<file path="src/rtl/rr_mux_arbiter_pkg.sv">
// Package: rr_mux_arbiter_pkg
// Shared definitions for the round-robin mux arbiter:
//   ARB_IDLE / ARB_FULL  - output-register FSM state encodings
//   arb_num_req()        - number of requesters N for a given select width
package rr_mux_arbiter_pkg;

  localparam logic [0:0] ARB_IDLE = 1'b0;
  localparam logic [0:0] ARB_FULL = 1'b1;

  function automatic int unsigned arb_num_req(input int unsigned sel_w);
    return int'(1) << sel_w;
  endfunction

endpackage

</file>
<file path="src/rtl/Mux.sv">
// Module: Mux
// N:1 word multiplexer (N = 2**SELECT_WIDTH).
// Ports:
//   i_sel   - index of the word to pass through
//   i_data  - packed words, word i at [i*DATA_WIDTH +: DATA_WIDTH]
//   o_data  - selected word
module Mux
  import rr_mux_arbiter_pkg::*;
#(
  parameter int unsigned SELECT_WIDTH = 3,
  parameter int unsigned DATA_WIDTH   = 8,
  localparam int unsigned N           = arb_num_req(SELECT_WIDTH)
) (
  input  logic [SELECT_WIDTH-1:0] i_sel,
  input  logic [N*DATA_WIDTH-1:0] i_data,
  output logic [DATA_WIDTH-1:0]   o_data
);

  always_comb begin
    o_data = '0;
    for (int unsigned i = 0; i < N; i++) begin
      if (i_sel == SELECT_WIDTH'(i)) o_data = i_data[i*DATA_WIDTH +: DATA_WIDTH];
    end
  end

endmodule

</file>
<file path="src/rtl/rr_mux_arbiter_picker.sv">
// Module: rr_mux_arbiter_picker
// Combinational round-robin pick: first set request at or after index ptr+1, wrapping.
// Ports:
//   i_req     - request vector
//   i_ptr     - index of the last winner; search starts just above it
//   o_winner  - winning index (valid only when o_any)
//   o_any     - at least one request is pending
module rr_mux_arbiter_picker
  import rr_mux_arbiter_pkg::*;
#(
  parameter int unsigned SELECT_WIDTH = 3,
  localparam int unsigned N           = arb_num_req(SELECT_WIDTH)
) (
  input  logic [N-1:0]            i_req,
  input  logic [SELECT_WIDTH-1:0] i_ptr,
  output logic [SELECT_WIDTH-1:0] o_winner,
  output logic                    o_any
);

  logic [SELECT_WIDTH:0]   w_shift;
  logic [N-1:0]            w_rot;
  logic [SELECT_WIDTH-1:0] w_offset;

  // Shift amount ptr+1 may equal N (ptr = N-1), which leaves req unrotated.
  assign w_shift = {1'b0, i_ptr} + (SELECT_WIDTH+1)'(1);

  always_comb begin
    // Bit 0 of the rotated vector corresponds to requester ptr+1.
    w_rot    = N'({i_req, i_req} >> w_shift);
    w_offset = '0;
    for (int i = N - 1; i >= 0; i--) begin
      if (w_rot[i]) w_offset = SELECT_WIDTH'(i);
    end
  end

  // Modulo-N wrap falls out of the SELECT_WIDTH-bit addition.
  assign o_winner = i_ptr + SELECT_WIDTH'(1) + w_offset;
  assign o_any    = |i_req;

endmodule

</file>
<file path="src/rtl/rr_mux_arbiter.sv">
// Module: rr_mux_arbiter
// Round-robin arbiter sharing one DATA_WIDTH datapath among N = 2**SELECT_WIDTH requesters.
// The chosen word is registered and offered downstream on a valid/ready handshake.
// Ports:
//   clk, rst_n  - rising-edge clock, asynchronous active-low reset
//   req, datas  - per-requester pending flag and word (word i at [i*DATA_WIDTH +: DATA_WIDTH])
//   lock        - (ARB_LOCK_EN only) lock[i]=1 asks to keep the grant for the next capture
//   gnt         - one-hot, combinational; high in the cycle requester i's word is captured
//   out_valid, out_ready, out_data, out_sel - downstream handshake, registered word and source
// Configuration: define ARB_LOCK_EN to add the lock port and burst ownership.
module rr_mux_arbiter
  import rr_mux_arbiter_pkg::*;
#(
  parameter int unsigned SELECT_WIDTH = 3,
  parameter int unsigned DATA_WIDTH   = 8,
  localparam int unsigned N           = arb_num_req(SELECT_WIDTH)
) (
  input  logic                    clk,
  input  logic                    rst_n,
  input  logic [N-1:0]            req,
  input  logic [N*DATA_WIDTH-1:0] datas,
`ifdef ARB_LOCK_EN
  input  logic [N-1:0]            lock,
`endif
  output logic [N-1:0]            gnt,
  output logic                    out_valid,
  input  logic                    out_ready,
  output logic [DATA_WIDTH-1:0]   out_data,
  output logic [SELECT_WIDTH-1:0] out_sel
);

  logic [0:0]              r_state;
  logic [SELECT_WIDTH-1:0] r_ptr;
  logic [SELECT_WIDTH-1:0] r_sel;
  logic [DATA_WIDTH-1:0]   r_data;

  logic [SELECT_WIDTH-1:0] w_pick_winner;
  logic [SELECT_WIDTH-1:0] w_winner;
  logic                    w_any;
  logic                    w_cap;
  logic                    w_fire;
  logic [DATA_WIDTH-1:0]   w_mux_data;

  rr_mux_arbiter_picker #(
    .SELECT_WIDTH(SELECT_WIDTH)
  ) u_picker (
    .i_req   (req),
    .i_ptr   (r_ptr),
    .o_winner(w_pick_winner),
    .o_any   (w_any)
  );

`ifdef ARB_LOCK_EN
  logic r_lock_hold;

  // A held lock overrides rotation only while its owner keeps requesting.
  assign w_winner = (r_lock_hold & req[r_ptr]) ? r_ptr : w_pick_winner;
`else
  assign w_winner = w_pick_winner;
`endif

  Mux #(
    .SELECT_WIDTH(SELECT_WIDTH),
    .DATA_WIDTH  (DATA_WIDTH)
  ) u_mux (
    .i_sel (w_winner),
    .i_data(datas),
    .o_data(w_mux_data)
  );

  assign w_cap  = (r_state == ARB_IDLE) | ((r_state == ARB_FULL) & out_ready);
  // Gated by rst_n so no grant is shown while reset is held.
  assign w_fire = rst_n & w_cap & w_any;

  always_comb begin
    gnt = '0;
    if (w_fire) gnt[w_winner] = 1'b1;
  end

  always_ff @(posedge clk or negedge rst_n) begin
    if (!rst_n) begin
      r_state <= ARB_IDLE;
      r_ptr   <= '1;
      r_sel   <= '0;
      r_data  <= '0;
`ifdef ARB_LOCK_EN
      r_lock_hold <= 1'b0;
`endif
    end else if (w_cap) begin
      if (w_any) begin
        r_state <= ARB_FULL;
        r_ptr   <= w_winner;
        r_sel   <= w_winner;
        r_data  <= w_mux_data;
`ifdef ARB_LOCK_EN
        r_lock_hold <= lock[w_winner];
`endif
      end else begin
        // Drain: word consumed and nothing new; data/sel keep their last values.
        r_state <= ARB_IDLE;
      end
    end
  end

  assign out_valid = (r_state == ARB_FULL);
  assign out_data  = r_data;
  assign out_sel   = r_sel;

endmodule

</file>
<file path="config.mk">
export PLATFORM = asap7
export DESIGN_NAME = rr_mux_arbiter
export DESIGN_NICKNAME = d
export VERILOG_FILES = /design/src/rtl/rr_mux_arbiter_pkg.sv /design/src/rtl/Mux.sv /design/src/rtl/rr_mux_arbiter_picker.sv /design/src/rtl/rr_mux_arbiter.sv
export SDC_FILE = /design/constraint.sdc
export NUM_CORES = 1
export LEC_CHECK = 0
export ABC_AREA = 1
export BUFFER_PORTS_ARGS = -buffer_cell BUFx2_ASAP7_75t_R
export CORE_MARGIN = 0.75
export CORE_UTILIZATION = 59
export CORNER = TC
export DETAILED_ROUTE_END_ITERATION = 8
export PLACE_DENSITY = 0.88
export SYNTH_ARGS = -nofsm -noshare
export SYNTH_HDL_FRONTEND = slang
export SYNTH_HIERARCHICAL = 1
export SYNTH_MINIMUM_KEEP_SIZE = 0
export SYNTH_SLANG_ARGS = --single-unit
</file>
<file path="constraint.sdc">
# times in ps, capacitances in fF
create_clock -name clk -period 1290 [get_ports clk]
set_clock_uncertainty 5 [all_clocks]
set_input_delay 0 -clock clk [delete_from_list [all_inputs] [get_ports clk]]
set_output_delay 0 -clock clk [all_outputs]
set_load 1 [all_outputs]
</file>
==> impl_metrics.env, run 1 <==
export IMPL_status="complete, no violations"
export IMPL_cp_max_fo=30
export IMPL_finalNetCount=546
export IMPL_num_rows=32
export IMPL_crit_type="flip-flop to flip-flop"
export IMPL_vias=3370
export IMPL_fin_tns_setup_ps=0
export IMPL_syn_inst=371
export IMPL_required_ps=1312
export IMPL_cts_buffers=3
export IMPL_cts_hold_buf=6
export IMPL_drt_first_pass_iters=2
export IMPL_critPathBufInv=5
export IMPL_hold_depth=7
export IMPL_dpl_hpwl_um=717
export IMPL_dr_wl_m4_um=79
export IMPL_core_um2=75.1
export IMPL_grt_pass1_wl_um=1440
export IMPL_synth_area_per_cell_um2=0.122
export IMPL_tightest_slew_ps=205
export IMPL_cap_violations=0
export IMPL_hp_start="datas[28]"
export IMPL_synth_warnings=34
export IMPL_start_util=0.600
export IMPL_htree_levels=1
export IMPL_cp_common_cell="OAI21x1"
export IMPL_grtUsageTotal=0.107
export IMPL_instances_no_fill=533
export IMPL_reg2reg_from="r_ptr[1]$_DFFE_PN1P_"
export IMPL_yosysTopAreaCellShare=0.192
export IMPL_area_delta_synth_final_pct=14.1
export IMPL_wl_m2_um=312
export IMPL_dieArea_um2=105
export IMPL_grt_max_degree=38
export IMPL_critPathCaptureType="flip-flop"
export IMPL_netlist_area_um2=45.1
export IMPL_root_buffer="BUFx2"
export IMPL_slew_violations=0
export IMPL_ys_ff_latch=15
export IMPL_route_m3_wl_um=435
export IMPL_layout_min_cycle_time_ps=796
export IMPL_r2r_end="out_data[6]$_DFFE_PN0P_"
export IMPL_yosysUniqueCellTypes=32
export IMPL_fmax_mhz=1260
export IMPL_path_delay_family="buffers and inverters"
export IMPL_hold_viol_final=0
export IMPL_post_cts_setup_buffers=0
export IMPL_worstPathArrival_ps=817
export IMPL_path_clk_slew_ps=32
export IMPL_hold_path_end="out_data[4]$_DFFE_PN0P_"
export IMPL_viasPerCell=6.32
export IMPL_clk_latency_ps=45
export IMPL_regToRegSetupSlack_ps=494
export IMPL_clk_path_buf_depth=2
export IMPL_post_cts_resized=0
export IMPL_boundaryPins=95
export IMPL_drt_wirelength_per_cell_um=1.60
export IMPL_grt_pass1_vias=3318
export IMPL_grt_overflow_total=0
export IMPL_synthTopCellsByArea="NAND2x1, NAND3x1, DFFASRHQNx1, OAI21x1, AOI21x1"
export IMPL_drtIter0Drc=77
export IMPL_cts_tree="built"
export IMPL_clock_sinks=15
export IMPL_setup_viol=0
export IMPL_finalCritPeriodShare=0.617
export IMPL_placed_area_um2=50.6
export IMPL_place_inst=523
export IMPL_rsz0062_at_grt="no"
export IMPL_start_kind="flip-flop"
export IMPL_antenna_cells=0
export IMPL_fillers=377
export IMPL_cpPeakStageDelay_ps=93
export IMPL_die_h_um=10.2
export IMPL_ys_seq_area_frac=0.126
export IMPL_place_congestion=0.556
export IMPL_route_detailed_drc=0
export IMPL_path_cells="INVx1 -> INVx2 -> AOI21x1 -> OAI21x1 -> NAND2x2 -> AOI21x1 -> OAI21x1 -> AOI21x1 -> OAI21x1 -> FAx1 -> XOR2x2 -> XOR2x1 -> BUFx3 -> INVx4 -> NOR2x2 -> NAND2x1 -> NAND2x1 -> NOR2x1 -> NAND2x2 -> INVx1 -> OAI21x1"
export IMPL_stdcell_area_um2=51.4
export IMPL_drive_above_1_share=0.307
export IMPL_fin_hold_ws_ps=4.26
export IMPL_slowest_stage="INVx1"
export IMPL_yosysTopAreaCell="NAND2x1"
export IMPL_r2r_cells=21
export IMPL_maxSlewHeadroom=0.360
export IMPL_portBuffers=94
export IMPL_die_x_um=10.2
export IMPL_drt_wl_total_um=853
export IMPL_route_antenna_remaining_nets=0
export IMPL_hold_class="primary input to flip-flop"
[final cells by class]
cell class	count	area [um^2]	area share
clock buffers	4	0.423	0.00822
inverters	47	2.33	0.0454
multi-input cells	285	32.9	0.640
flip-flops and latches	15	5.69	0.111
well taps	64	1.87	0.0363
tie cells	15	0.656	0.0128
repair buffers	103	7.55	0.147
[stage by stage]
stage,util,setup WS (ps)
floorplan,-,742
global placement,0.673,518
detailed placement,0.673,503
CTS,0.685,499
global route,0.685,460
finish,0.685,494
[logic make-up (layout without fill, tap and decap cells)]
| kind of cell | after synthesis | count (layout) | share of synthesized area |
|---|---|---|---|
| adder cells (fa/ha/maj) | 1 | 1 | 0.00453 |
| AND/OR/NAND/NOR | 218 | 218 | 0.553 |
| AO/OA/AOI/OAI | 64 | 64 | 0.165 |
| XOR/XNOR | 2 | 2 | 0.00744 |
| other | 1 | 15 | 0.000970 |
| flip-flops | 15 | 15 | 0.126 |
| buffers and inverters | 70 | 154 | 0.143 |
[Yosys cell counts (all sizes together)]
master     count
NAND3         52
DFFASRHQN     15
XOR2           2
NOR3           8
OAI21         34
BUF           23
NAND2        117
INV           47
AOI21         27
OA211          1
FA             1
AND3           5
AND2           1
OA21           2
TIEHI          1
OR4            1
OR5            1
NOR2          27
OR3            6
[registers in the layout, summed over array words and instances, names as in the netlist]
register / cells
out_sel: 3
out_valid: 1
r_ptr: 3
out_data: 8
[worst max-delay path by stage]
stage / cells past startpoint / slack [ps] / endpoint / start
floorplan: 24 / 742 / out_data[3]$_DFFE_PN0P_ / r_ptr[0]$_DFFE_PN1P_
global placement: 21 / 518 / out_data[6]$_DFFE_PN0P_ / r_ptr[1]$_DFFE_PN1P_
detailed placement: 21 / 503 / out_data[6]$_DFFE_PN0P_ / r_ptr[1]$_DFFE_PN1P_
CTS: 21 / 499 / out_data[6]$_DFFE_PN0P_ / r_ptr[1]$_DFFE_PN1P_
global route: 21 / 460 / out_data[6]$_DFFE_PN0P_ / r_ptr[1]$_DFFE_PN1P_
finish: 21 / 494 / out_data[6]$_DFFE_PN0P_ / r_ptr[1]$_DFFE_PN1P_
[worst min-delay path: cells and delay by family]
kind / cells / cell delay, ps
and+or+nand+nor: 4 / 41
buffers and inverters: 2 / 24
AOI/OAI and AO/OA: 1 / 9
[per-layer routing]
metal,vias up,share of wire,global-route usage
M1,1359,-,-
M2,1772,0.37,0.235
M3,205,0.51,0.226
M4,34,0.093,0.0257
M5,0,0.030,0.0284
M6,0,0,0
M7,-,0,0
[layout by cell type, fill, tap and decap left out]
master         n
BUFx2        103
NAND2x1       99
NAND3x1       52
INVx1         39
OAI21x1       34
AOI21x1       27
NOR2x1        21
NAND2x2       18
DFFASRHQNx1   15
TIEHIx1       15
NOR3x1         8
NOR2x2         6
OR3x1          6
AND3x1         5
INVx2          4
BUFx3          3
INVx4          2
OA21x2         2
BUFx10         1
INVx3          1
INVx8          1
AND2x4         1
OA211x2        1
XOR2x2         1
XOR2x1         1
OR4x1          1
OR5x1          1
FAx1           1
Power of run 1 is not shown: default switching activity piles up to over one toggle a cycle in this logic, so the estimate is an artifact.
==> run 2: changes to the inputs <==
Settings changed: CORE_UTILIZATION 59 to 55, PLACE_DENSITY 0.88 to 0.83.
Clock period 1290 ps to 790 ps, I/O delays scaled along.
==> impl_metrics.env, run 2 (same netlist as run 1, synthesis figures left out) <==
export IMPL_cts_tree="built"
export IMPL_drtIter0Drc=52
export IMPL_worstPathArrival_ps=701
export IMPL_place_congestion=0.613
export IMPL_post_cts_resized=0
export IMPL_rsz0062_at_grt="no"
export IMPL_hold_viol_final=0
export IMPL_critPathCaptureType="flip-flop"
export IMPL_die_x_um=10.6
export IMPL_fmax_mhz=1470
export IMPL_start_util=0.561
export IMPL_post_cts_setup_buffers=0
export IMPL_crit_type="flip-flop to flip-flop"
export IMPL_viasPerCell=6.20
export IMPL_num_rows=33
export IMPL_route_antenna_remaining_nets=0
export IMPL_tightest_slew_ps=143
export IMPL_portBuffers=94
export IMPL_status="complete, no violations"
export IMPL_cp_common_cell="OAI21x1"
export IMPL_root_buffer="BUFx2"
export IMPL_core_um2=80.4
export IMPL_grt_pass1_wl_um=1410
export IMPL_finalCritPeriodShare=0.863
export IMPL_vias=3323
export IMPL_slowest_stage="INVx1"
export IMPL_mostFrequentLayoutCells="BUFx2, NAND2x1, NAND3x1, INVx1, OAI21x1"
export IMPL_grt_pass1_vias=3392
export IMPL_clock_sinks=15
export IMPL_path_clk_slew_ps=28
export IMPL_route_detailed_drc=0
export IMPL_cts_buffers=3
export IMPL_start_kind="flip-flop"
export IMPL_area_delta_synth_final_pct=14.1
export IMPL_drt_wirelength_per_cell_um=1.55
export IMPL_drt_wl_total_um=829
export IMPL_cp_max_fo=25
export IMPL_grt_overflow_total=0
export IMPL_hold_depth=7
export IMPL_place_inst=526
export IMPL_dieArea_um2=111
export IMPL_dpl_hpwl_um=719
export IMPL_final_common_cell="BUFx2"
export IMPL_instances_no_fill=536
export IMPL_maxSlewHeadroom=0.553
export IMPL_cpPeakStageDelay_ps=91
export IMPL_die_h_um=10.6
export IMPL_setup_viol=0
export IMPL_required_ps=809
export IMPL_hold_class="primary input to flip-flop"
export IMPL_boundaryPins=95
export IMPL_antenna_cells=0
export IMPL_path_cells="INVx1 -> INVx1 -> OAI21x1 -> NAND2x2 -> AOI21x1 -> OAI21x1 -> AOI21x1 -> OAI21x1 -> FAx1 -> XOR2x2 -> XOR2x1 -> INVx4 -> NOR2x2 -> NAND2x1 -> NAND2x1 -> NOR2x1 -> NAND2x2 -> INVx1 -> OAI21x1"
export IMPL_drt_first_pass_iters=4
export IMPL_grt_max_degree=38
export IMPL_slew_violations=0
export IMPL_largest_reg_flops=8
export IMPL_clk_path_buf_depth=2
export IMPL_clk_latency_ps=43
export IMPL_fin_tns_setup_ps=0
export IMPL_cap_violations=0
export IMPL_layout_min_cycle_time_ps=682
export IMPL_finalNetCount=547
export IMPL_drive_above_1_share=0.309
export IMPL_grtUsageTotal=0.0951
export IMPL_r2r_cells=19
export IMPL_htree_levels=1
[run 2: area by class of cell]
class | count | area [um^2]
clock buffers | 4 | 0.292
fillers | 453 | 28.9
inverters | 47 | 2.33
multi-input cells | 285 | 32.9
flip-flops and latches | 15 | 5.69
well taps | 66 | 1.92
tie cells | 15 | 0.656
repair buffers | 104 | 7.64
[run 2: worst max-delay path, delay by kind of cell, from the launching register on]
kind | cells | cell delay (ps)
adder cells (fa/ha/maj) | 1 | 30
buffers and inverters | 4 | 213
AO/OA/AOI/OAI | 6 | 117
flip-flops | 1 | 58
XOR/XNOR | 2 | 98
AND/OR/NAND/NOR | 6 | 130
[run 2: per-stage QoR]
step | util | setup WS, ps | hold WS [ps] | instance area, um^2
2_1_floorplan | - | 242 | -31.7 | 45.7
3_3_place_gp | 0.631 | 129 | 10.7 | 50.7
3_5_place_dp | 0.631 | 113 | 11.4 | 50.7
4_1_cts | 0.640 | 111 | 7.02 | 51.5
5_1_grt | 0.640 | 82.3 | 9.03 | 51.5
6_report | 0.640 | 108 | 6.96 | 51.5
[run 2: path summary, 6_finish.rpt]
path                                        start                 endpoint  slack, ps
min reg2reg                out_sel[0]$_DFFE_PN0P_   out_sel[0]$_DFFE_PN0P_         65
max                          r_ptr[2]$_DFFE_PN1P_  out_data[3]$_DFFE_PN0P_        108
max in group asynchronous                   rst_n     r_ptr[0]$_DFFE_PN1P_        715
min in group asynchronous                   rst_n  out_data[5]$_DFFE_PN0P_         13
max reg2reg                  r_ptr[2]$_DFFE_PN1P_  out_data[3]$_DFFE_PN0P_        108
min                                     datas[28]  out_data[4]$_DFFE_PN0P_          7
[run 2: what timing repair did]
action	in CTS	in global routing
endpoints found under the hold margin	16	0
endpoints found under the setup margin	0	0
hold buffers	6	0
[run 2: routing by layer]
layer  global-route usage  vias to the layer above  routed length (um)
M2                  0.201                     1726                 298
M7                      0                        -                   0
M6                      0                        0                   0
M4                 0.0307                       44                  73
M3                  0.200                      191                 426
M1                      -                     1362                   -
M5                 0.0274                        0                  31
Power of run 2 is left out for the same reason.
